**src/rtl/serial_mag_comp.sv**
```systemverilog
// ============================================================================
// serial_mag_comp : bit-serial MSB-first magnitude comparator, early exit
// Revision 1.0
// ============================================================================
`default_nettype none

module serial_mag_comp #(
  parameter int WIDTH = 8
) (
  input  logic                       clk,
  input  logic                       reset,
  input  logic                       start,
  input  logic                       signed_mode,
  input  logic [WIDTH-1:0]           x,
  input  logic [WIDTH-1:0]           y,
  output logic                       busy,
  output logic                       done,
  output logic                       gt,
  output logic                       lt,
  output logic                       eq,
  output logic [$clog2(WIDTH+1)-1:0] bits_used
);

  localparam int IW = $clog2(WIDTH);
  localparam int BW = $clog2(WIDTH + 1);

  typedef enum logic [1:0] {
    IDLE = 2'd0,
    RUN  = 2'd1,
    DONE = 2'd2
  } state_t;

  state_t          state_q, state_d;
  logic [WIDTH-1:0] x_q, x_d;
  logic [WIDTH-1:0] y_q, y_d;
  logic            sgn_q, sgn_d;
  logic [IW-1:0]   idx_q, idx_d;
  logic            busy_q, busy_d;
  logic            done_q, done_d;
  logic            gt_q, gt_d;
  logic            lt_q, lt_d;
  logic            eq_q, eq_d;
  logic [BW-1:0]   bits_q, bits_d;

  logic bit_x, bit_y, cmp_x, cmp_y, bit_gt, bit_lt, at_msb;

  always_comb begin
    bit_x  = x_q[idx_q];
    bit_y  = y_q[idx_q];
    at_msb = (idx_q == IW'(WIDTH - 1));
    // Two's-complement sign bit has negative weight, so its ordering flips.
    if (sgn_q && at_msb) begin
      cmp_x = bit_y;
      cmp_y = bit_x;
    end else begin
      cmp_x = bit_x;
      cmp_y = bit_y;
    end
    bit_gt = cmp_x & ~cmp_y;
    bit_lt = ~cmp_x & cmp_y;
  end

  always_comb begin
    state_d = state_q;
    x_d     = x_q;
    y_d     = y_q;
    sgn_d   = sgn_q;
    idx_d   = idx_q;
    busy_d  = busy_q;
    done_d  = 1'b0;
    gt_d    = gt_q;
    lt_d    = lt_q;
    eq_d    = eq_q;
    bits_d  = bits_q;
    case (state_q)
      IDLE: begin
        if (start) begin
          x_d     = x;
          y_d     = y;
          sgn_d   = signed_mode;
          idx_d   = IW'(WIDTH - 1);
          busy_d  = 1'b1;
          gt_d    = 1'b0;
          lt_d    = 1'b0;
          eq_d    = 1'b0;
          bits_d  = '0;
          state_d = RUN;
        end
      end
      RUN: begin
        if (bit_gt || bit_lt || (idx_q == '0)) begin
          gt_d    = bit_gt;
          lt_d    = bit_lt;
          eq_d    = ~(bit_gt | bit_lt);
          done_d  = 1'b1;
          busy_d  = 1'b0;
          bits_d  = BW'(WIDTH) - BW'(idx_q);
          state_d = DONE;
        end else begin
          idx_d = idx_q - 1'b1;
        end
      end
      DONE: begin
        state_d = IDLE;
      end
      default: begin
        state_d = IDLE;
      end
    endcase
  end

  always_ff @(posedge clk) begin
    if (reset) begin
      state_q <= IDLE;
      x_q     <= '0;
      y_q     <= '0;
      sgn_q   <= 1'b0;
      idx_q   <= '0;
      busy_q  <= 1'b0;
      done_q  <= 1'b0;
      gt_q    <= 1'b0;
      lt_q    <= 1'b0;
      eq_q    <= 1'b0;
      bits_q  <= '0;
    end else begin
      state_q <= state_d;
      x_q     <= x_d;
      y_q     <= y_d;
      sgn_q   <= sgn_d;
      idx_q   <= idx_d;
      busy_q  <= busy_d;
      done_q  <= done_d;
      gt_q    <= gt_d;
      lt_q    <= lt_d;
      eq_q    <= eq_d;
      bits_q  <= bits_d;
    end
  end

  assign busy      = busy_q;
  assign done      = done_q;
  assign gt        = gt_q;
  assign lt        = lt_q;
  assign eq        = eq_q;
  assign bits_used = bits_q;

endmodule

`default_nettype wire

```
**config.mk**
```make
export PLATFORM = asap7
export DESIGN_NAME = serial_mag_comp
export DESIGN_NICKNAME = d
export VERILOG_FILES = /design/src/rtl/serial_mag_comp.sv
export SDC_FILE = /design/constraint.sdc
export NUM_CORES = 1
export LEC_CHECK = 0
export ABC_CLOCK_PERIOD_IN_PS = 460
export CORE_ASPECT_RATIO = 0.75
export CORE_MARGIN = 2
export CORE_UTILIZATION = 55
export CORNER = TC
export DETAILED_ROUTE_END_ITERATION = 10
export DONT_BUFFER_PORTS = 1
export PLACE_DENSITY = 0.74
export SKIP_CTS_REPAIR_TIMING = 1
export SLEW_MARGIN = 5
export SYNTH_ARGS = -nofsm -noshare
export SYNTH_HDL_FRONTEND = slang
export SYNTH_SLANG_ARGS = --single-unit
```
**constraint.sdc**
```tcl
# times in ps, capacitances in fF
create_clock -name clk -period 460 [get_ports clk]
set_input_delay 92 -clock clk [delete_from_list [all_inputs] [get_ports clk]]
set_output_delay 92 -clock clk [all_outputs]
set_load 0.5 [all_outputs]
```
After elaboration in Yosys (flattened, before gate mapping):

Cells that the tools add are included.
W data, S select, Z words.

* flip-flop bits (word level): 31
* bits in latches: 0
* bits in writable memories: 0
* bits in read-only memories: 0
* input port bits: 20
* output and inout bits: 9
* word-level logic and storage cells: 63
* memories kept: 0

* add/sub/neg operators: 2
* multipliers: 0
* divide/modulo/power cells: 0
* magnitude comparators: 1
* equal/unequal tests: 5
* shift-type cells: 0
* multiplexer cells: 26
* bitwise logic cells: 7
* reduce and logical (&&, ||, !) cells: 11

Operators by type and width (number)
* $mux W1: 11
* $mux W4: 2
* $pmux W1 S2: 4
* $pmux W4 S2: 1
* $bmux W1 S3: 2
* $mux W3: 2
* $ne A2 B2 Y1 const B: 3
* $pmux W3 S2: 1
* $reduce_and A3 Y1: 2
* $lt A3 B4 Y1 const B: 1
* $mux W2: 2
* $not A1 Y1: 4
* $pmux W2 S2: 1
* $reduce_and A2 Y1: 2
* $sub A4 B3 Y4 const A: 1
* $eq A3 B3 Y1 const B: 1
* $logic_not A3 Y1: 1
* $sub A3 B1 Y3 const B: 1
* $and A1 B1 Y1: 2
* $eq A2 B1 Y1 const B: 1
* $logic_not A2 Y1: 1
* $logic_or A1 B1 Y1: 2
* $reduce_bool A2 Y1: 1
* $reduce_or A2 Y1: 1
* other kinds (2): 2

Logic depth before layout (Yosys ltp):

Gate-level depths: netlist (run 1).

* depth after elaboration: 9
* gate-level depth with buffers: 10
* mapped depth without buffers: 7

Worst setup path before layout (run 1):

No wires, ideal clock.

* path kind: register to register
* start: register idx_q[0]
* end: register idx_q[2]
* setup time: 6.8 ps
* arrival: 322.8 ps
* data required time: 453.2 ps
* slack: 130.4 ps
* cell stages (with the launch flop): 11
* path buffers: 3
* clock period less this slack: 329.6 ps
* cells stage by stage: DFFHQNx1 -> BUFx12f -> BUFx12f -> NAND2x2 -> OA21x2 -> AOI211x1 -> OA211x2 -> OR2x2 -> BUFx6f -> OR4x1 -> OA211x2

* word-level cells in the longest chain between the ends: 9
* elaborated cells between the ends (all ways): 20
* classes of those cells: 1 x add/sub; 2 x eq/ne; 8 x mux; 4 x bitwise; 5 x reduce/logical

Ends and longest elaborated chain
* from (decl): RTL line 37 `logic [IW-1:0] idx_q, idx_d;`
* from (signal assigned): RTL line 130 `idx_q <= idx_d;`
* $bmux W1 S3 (tied with other cells): RTL line 49 `bit_y = y_q[idx_q];`
* $mux W1 (implied by the code) (tied with other cells): RTL line 49
* $mux W1: RTL line 52 `if (sgn_q && at_msb) begin`
* $not A1 Y1 (on tied branches): RTL line 59, 60
* $and A1 B1 Y1 (on tied branches): RTL line 59, 60
* $logic_or A1 B1 Y1 (2 in a row): RTL line 91 `if (bit_gt || bit_lt || (idx_q == '0)) begin`
* $ne A2 B2 Y1 (no line)
* $reduce_and A3 Y1 (no line)

Parallel ways exist; a longest one is shown, timed or not. The select of a mux whose other input is x is not followed.
A chain may end at the register's enable or synchronous reset.

Worst setup path in the final report (run 1):

* start: register idx_q[1]
* end: register idx_q[2]

The elaborated chain is that of the path after synthesis.

==> metrics.txt, run 1 <==
crit path max fanout 14; slew margin rel. 0.5455; Hold WC Path Type input port to flip-flop; Final ANT Viol Nets 0; Routed wire per std cell 2.023 um; CTS tree built; DR WL M4 46 um; WL M3 183 um; max_cap viols 0; Buf/Inv on CP 1; slowest stage delay, CP 100 ps; skew final 4.828 ps; post-synth top area cell DFFHQNx1; GPL Wtd Cong 0.5243; row cnt 20; Critical Path RT 506 ps; Synth top area share 0.3914; post-synthesis sequential area ratio 0.3914; Worst Setup Path Type flip-flop to flip-flop; Die Footprint 110.4 um^2; post-synthesis cell count 175; Final Core Density 0.5949; Crit. End Element flip-flop; Final period util 0.8490; # setup viols final 0; clock sink total 31; worst-margin pin slew 145.4 ps; Final Hold Vio Count 0; # fillers 228; Area contributors post-synth DFFHQNx1 39%, OA211x2 13%, NAND2x1 6.8%; Initial Util 0.5781; # nets final 192; crit path DAT 436 ps; total wire length 431 um; largest net degree at the start of global routing 27; vias per cell 7.427; warnings from Yosys 1; share of post-route cells with drive strength above 1 0.3410; slowest cell on the critical path DFFHQNx1; CP top delay family compound AO/OA/AOI/OAI gates; Clock Latency Late Sink 50 ps; Slew Viols, Final 0; register clock-pin slew on the reported worst setup and hold paths 30 ps; Buffers on Ports 0; minimum clock period 390.6 ps; Synth async-reset ratio 0; CTS HTree Levels 2; via count 1582; Synth Cell Area 23.10 um^2; CTS Root Cell BUFx2; grt total ovfl 0; critical path cell sequence INVx1, OA211x2, AOI211x1, AOI211x1, OR2x2, OR4x1, OA211x2; ant diodes 0; status finished, final reports clean; CP Launch Type flip-flop; Post-DP HPWL 322.2 um; DRT Pass-1 Iters 2; fmax 2560 MHz; CTS Buffer Depth 2; CTS Buf Count 5; DRT M2 WL 170 um; Synth Register Bits 31; most numerous cell in the Yosys netlist DFFHQNx1; DR iter-0 viols 31; Avg Synthesized Cell Area 0.1320 um^2; first-pass GRT wire length 682 um; Post-synth top cells 31 x DFFHQNx1, 26 x OA211x2, 20 x INVx1; die height 9.612 um; Post-synth top flop DFFHQNx1; synthesis-to-finish area growth 2.903%; Total Routing Usage GR 0.04870; library cells used by synthesis 30; vias in the first global route 1465; total I/O pin count 29; setup TNS 0 ps; syn nets 195; core area 39.95 um^2; drt drc 0; die width 11.48 um; RSZ-0062 raised after global routing no
[state kept, by name (all words and copies together), names as in the netlist, 2 cells and up]
name	count
x_q	8
idx_q	3
y_q	8
bits_used	4
state_q	2
[placed cells by master (no fill, tap or decap)]
master,n
DFFHQNx1,31
OA211x2,26
INVx1,20
NAND2x1,18
AO21x1,13
OA21x2,7
AND2x2,7
NOR2x1,6
BUFx2,6
OAI21x1,4
OR2x2,4
AND3x1,4
AOI211x1,3
OR4x1,3
AO32x1,3
AND4x1,2
NOR3x1,2
BUFx4f,2
BUFx3,2
NAND2x2,1
INVx4,1
OR3x1,1
AOI22x1,1
XNOR2x2,1
OA31x2,1
XOR2x2,1
AOI21x1,1
AND5x1,1
AO22x1,1
[cell type report]
type                       count  area (um^2)  area share
multi-input combinational    111        11.75      0.4945
tap                           40        1.166     0.04908
timing repair buffer           2       0.1750    0.007362
clock buffer                   8       0.6707     0.02822
sequential                    31        9.040      0.3804
inverter                      21       0.9623     0.04049
[kinds of logic (layout without fill, tap and decap cells)]
family	after synthesis	in the layout	synth area share
AOI/OAI and AO/OA	60	60	0.2961
xor gates and xnor gates	2	2	0.01389
buffers and inverters	33	31	0.09975
DFF	31	31	0.3914
and+or+nand+nor	49	49	0.1989
[metal layers]
layer,share of wire,up-vias,global-route usage
M1,-,603,-
M2,0.39,837,0.1036
M3,0.42,118,0.08479
M4,0.11,24,0.02424
M5,0.072,0,0.02753
M6,0,0,0
M7,0,-,0
[final timing paths]
path | startpoint | endpoint | slack, ps | cells past startpoint
max reg2reg | idx_q[1] | idx_q[2] | 69 | 7
min | reset | bits_used[0] | 30 | 1
min reg2reg | bits_used[0] | bits_used[0] | 67 | 2
max | idx_q[1] | idx_q[2] | 69 | 7
[metrics by stage]
| step | area, um^2 | hold slack, ps | instances | setup slack, ps |
|---|---|---|---|---|
| after floorplan | 23.09 | 65.51 | 175 | 130.4 |
| after global placement | 23.09 | 67.19 | 205 | 98.46 |
| after detailed placement | 23.09 | 68.00 | 205 | 81.34 |
| after CTS | 23.77 | 28.72 | 213 | 74.71 |
| after global routing | 23.77 | 27.48 | 213 | 60.89 |
| final | 23.77 | 29.89 | 213 | 69.44 |
Power of run 1 is not shown: default switching activity piles up to over one toggle a cycle in this logic, so the estimate is an artifact.
==> inputs of run 2 (changes only) <==
- ABC_CLOCK_PERIOD_IN_PS: 460 -> 360
- clock period: 460 -> 360 ps (I/O delays scaled with it)
==> metrics.txt, run 2 (same netlist as run 1, synthesis figures left out) <==
CTS tree built; DR WL M4 40 um; DRT Pass-1 Iters 3; first-pass GRT wire length 701 um; fmax 2872 MHz; slew margin rel. 0.6887; register clock-pin slew on the reported worst setup and hold paths 29 ps; RSZ-0062 raised after global routing no; Initial Util 0.5781; share of post-route cells with drive strength above 1 0.3672; Worst Setup Path Type flip-flop to flip-flop; core area 39.95 um^2; CTS HTree Levels 2; die height 9.612 um; crit path max fanout 9; FF-to-FF setup slack 12 ps; status finished, final reports clean; Final Hold Vio Count 0; DRT M2 WL 179 um; CTS Buffer Depth 2; CTS Root Cell BUFx2; max_cap viols 0; Crit. End Element flip-flop; Post-DP HPWL 319.4 um; Routed wire per std cell 1.995 um; vias in the first global route 1445; Buffers on Ports 0; Total Routing Usage GR 0.04964; Critical Path RT 405 ps; vias per cell 6.982; # nets final 198; clock sink total 31; GPL Wtd Cong 0.5203; CP Launch Point idx_q[0]; crit path DAT 393 ps; synthesis-to-finish area growth 4.544%; Die Footprint 110.4 um^2; R2R Path Start idx_q[0]; die width 11.48 um; Clock Latency Late Sink 50 ps; top layer in use M5; total wire length 433 um; grt total ovfl 0; worst-margin pin slew 99.60 ps; minimum clock period 348.2 ps; Final period util 0.9671; # setup viols final 0; ant diodes 0; via count 1515; total I/O pin count 29; row cnt 20; CP Launch Type flip-flop; DR iter-0 viols 46; largest net degree at the start of global routing 27; WL M3 190 um; commonest non-fill, non-tap cell in the layout DFFHQNx1; skew final 5.176 ps; setup TNS 0 ps; reg2reg end idx_q[2]; Final ANT Viol Nets 0; drt drc 0; commonest cells after routing, fill and taps aside 29 x DFFHQNx1, 26 x OA211x2, 20 x INVx1, 18 x NAND2x1, 13 x AO21x1; cell count of the worst reg-to-reg path 8; Hold WC Path Type input port to flip-flop; capture point of the worst path idx_q[2]; Slew Viols, Final 0; CTS Buf Count 5
run 2: layer usage:
| metal | GRT usage | up-vias |
|---|---|---|
| M7 | 0 | - |
| M5 | 0.02133 | 0 |
| M3 | 0.08796 | 84 |
| M1 | - | 613 |
| M2 | 0.1080 | 798 |
| M4 | 0.02638 | 20 |
| M6 | 0 | 0 |
run 2: worst min path at each step:
| stage | startpoint | endpoint | slack, ps | cells after the start |
|---|---|---|---|---|
| finish | reset | bits_used[0] | 11 | 1 |
| global placement | bits_used[2] | bits_used[2] | 67 | 2 |
| CTS | reset | bits_used[0] | 11 | 1 |
| global route | reset | bits_used[0] | 9 | 1 |
| detailed placement | reset | bits_used[0] | 68 | 1 |
| floorplan | bits_used[2] | bits_used[2] | 66 | 2 |
run 2: through the flow:
stage,setup WS [ps],cell area [um^2],instances,util,hold slack (ps)
2_1_floorplan,30.39,23.09,175,-,65.51
3_3_place_gp,21.35,23.44,209,0.5869,67.21
3_5_place_dp,7.170,23.44,209,0.5869,67.79
4_1_cts,4.310,23.88,215,0.5978,10.91
5_1_grt,4.603,24.14,217,0.6044,8.744
6_report,11.85,24.14,217,0.6044,11.33
run 2: layout make-up:
class	instances	area (um^2)
Fill cell	227	15.80
Inverter	21	0.9623
Tap cell	40	1.166
Timing Repair Buffer	8	0.7582
Sequential cell	31	9.069
Multi-Input combinational cell	111	11.75
Clock buffer	6	0.4374
run 2: critical path, stage by stage, from the launching register on:
cell,delay (ps)
DFFHQNx2,79
BUFx6f,31
NAND2x2,10
OA21x2,23
AOI211x1,32
OA211x2,48
OR2x2,41
OR4x1,40
OA211x2,35
Power of run 2 is left out for the same reason.
==> inputs of run 3 (changes only) <==
- ABC_AREA: default -> 1
- ABC_CLOCK_PERIOD_IN_PS: 360 -> 431
- clock period: 360 -> 431 ps (I/O delays scaled with it)
==> metrics.txt, run 3 <==
slowest stage delay, CP 67 ps; simple-gate share of the synthesized area 0.2429; placed inst area 27.53 um^2; CTS Buf Count 5; Total Routing Usage GR 0.04719; warnings from Yosys 1; worst vdd ir 2.704 mV; Psw 0.09710 mW; RSZ-0062 raised after global routing no; crit path DAT 398 ps; synthesis-to-finish area growth 2.382%; DRT M2 WL 198 um; minimum clock period 350.9 ps; Synth top area share 0.3280; Crit. End Element flip-flop; slowest cell on the critical path DFFHQNx1; post-synthesis sequential area ratio 0.3280; Worst Setup Path Type flip-flop to flip-flop; Seq pwr share 0.424; CTS tree built; die width 12.17 um; Internal 0.1579 mW; worst-margin pin slew 138.1 ps; vias per cell 6.446; max_cap viols 0; fin area 28.21 um^2; clock sink total 31; Clock Latency Late Sink 50 ps; vias in the first global route 1570; Routed wire per std cell 1.693 um; library cells used by synthesis 23; Synth async-reset ratio 0; Post-synth top flop DFFHQNx1; switching part of the total 0.3808; commonest cells after routing, fill and taps aside 35 x INVx1, 31 x DFFHQNx1, 30 x NAND2x1, 24 x AOI21x1, 21 x OAI21x1; PwrDens 9039 nW/um^2; Final Hold Vio Count 0; DRT Pass-1 Iters 2; Die Footprint 123.3 um^2; commonest non-fill, non-tap cell in the layout INVx1; # nets final 243; most numerous cell in the Yosys netlist INVx1; pre-CTS setup slack 87.32 ps; skew final 4.537 ps; GPL Wtd Cong 0.5354; drt drc 0; Post-DP HPWL 351.2 um; Avg Synthesized Cell Area 0.1225 um^2; core area 48.11 um^2; first-pass GRT wire length 751 um; CP Launch Type flip-flop; post-synthesis cell count 225; Final period util 0.8142; syn nets 245; # setup viols final 0; Clock power frac 0.213; Final Core Density 0.5864; fmax 2850 MHz; row cnt 22; compound-gate portion of the synthesized area 0.3037; CTS Root Cell BUFx2; Buffers on Ports 0; post-synth top area cell DFFHQNx1; status finished, final reports clean; die height 10.13 um; DR iter-0 viols 61; register clock-pin slew on the reported worst setup and hold paths 31 ps; slew margin rel. 0.5683; crit path max fanout 16; Area contributors post-synth DFFHQNx1 33%, AOI21x1 10%, NAND2x1 9.5%; share of post-route cells with drive strength above 1 0.2152; Adder-Cell Fraction of Synth Area 0; Worst Setup Slack, final 80.08 ps; Leak 22.25 nW; critical path cell sequence BUFx3, NOR2x1, INVx1, AOI21x1, OAI21x1, NAND2x1, NAND2x1, AOI21x1, NOR2x1, NOR2x1, NOR2x1; Critical Path RT 478 ps; Hold WC Path Type input port to flip-flop; total I/O pin count 29; CTS HTree Levels 2; setup TNS 0 ps; grt total ovfl 0; Final ANT Viol Nets 0; CTS Buffer Depth 2; Initial Util 0.5727; total wire length 452 um; largest net degree at the start of global routing 21; Synth Cell Area 27.56 um^2; ant diodes 0; WL M3 181 um; DR WL M4 54 um; Post-synth top cells 35 x INVx1, 31 x DFFHQNx1, 30 x NAND2x1; largest family of logic cells by synthesized area compound AO/OA/AOI/OAI gates; via count 1721; Synth Register Bits 31; CP most frequent cell NOR2x1; xor/xnor share of the synthesized area 0; Logic pwr share 0.362; Slew Viols, Final 0
==> run 3: cell types whose count changed after synthesis, moves of 6 or more <==
cell,change
NOR2x1,+14
AOI21x1,+23
OA21x2,+7
AO21x1,-10
OA211x2,-15
OAI21x1,+17
NAND3x1,+6
NAND2x1,+12
INVx1,+15
==> run 3: power groups by stage <==
stage / Sequential, mW / Clock, mW / Combinational (mW)
floorplan: 0.110 / 0 / 0.0966
global placement: 0.112 / 0 / 0.0924
detailed placement: 0.112 / 0 / 0.0928
CTS: 0.108 / 0.0551 / 0.0930
global route: 0.109 / 0.0573 / 0.0978
finish: 0.108 / 0.0544 / 0.0924
==> run 3: logic make-up (layout without fill, tap and decap cells) <==
kind of cell,count (synthesis),count (layout)
compound gates,74,74
simple gates,68,68
buf+inv,52,50
flops,31,31
==> run 3: path summary, 6_finish.rpt <==
kind,depth (start not counted),to,start,slack [ps]
setup / recovery,11,eq,idx_q[0],80
hold / removal,1,busy,reset,22
setup reg to reg,11,eq,idx_q[0],80
hold reg to reg,3,bits_used[1],bits_used[1],63
==> run 3: area by class of cell <==
type | count | area (um^2)
flip-flops and latches | 31 | 9.040
multi-input cells | 142 | 15.06
clock buffers | 7 | 0.6853
inverters | 39 | 1.793
well taps | 44 | 1.283
fillers | 268 | 19.90
repair buffers | 4 | 0.3499
==> run 3: metrics by stage <==
stage | total power [mW] | std cells | hold slack, ps
floorplan | 0.2061 | 225 | 62.14
global placement | 0.2044 | 260 | 65.25
detailed placement | 0.2048 | 260 | 65.36
CTS | 0.2564 | 267 | 21.78
global route | 0.2639 | 267 | 19.22
finish | 0.2550 | 267 | 21.76
==> run 3: metal layers <==
layer	part of all wire	GRT usage	vias up
M1	-	-	713
M6	0	0	0
M2	0.44	0.1131	910
M4	0.12	0.03181	19
M3	0.40	0.07401	79
M7	0	0	-
M5	0.040	0.01361	0
==> run 3: worst max-delay path: cells and delay by family, from the launching register on <==
| kind | cells | cell delay (ps) |
|---|---|---|
| buffers and inverters | 2 | 57 |
| DFF | 1 | 67 |
| and+or+nand+nor | 6 | 131 |
| AOI/OAI and AO/OA | 3 | 89 |
Note: power is estimated with default switching activity, not from simulation.
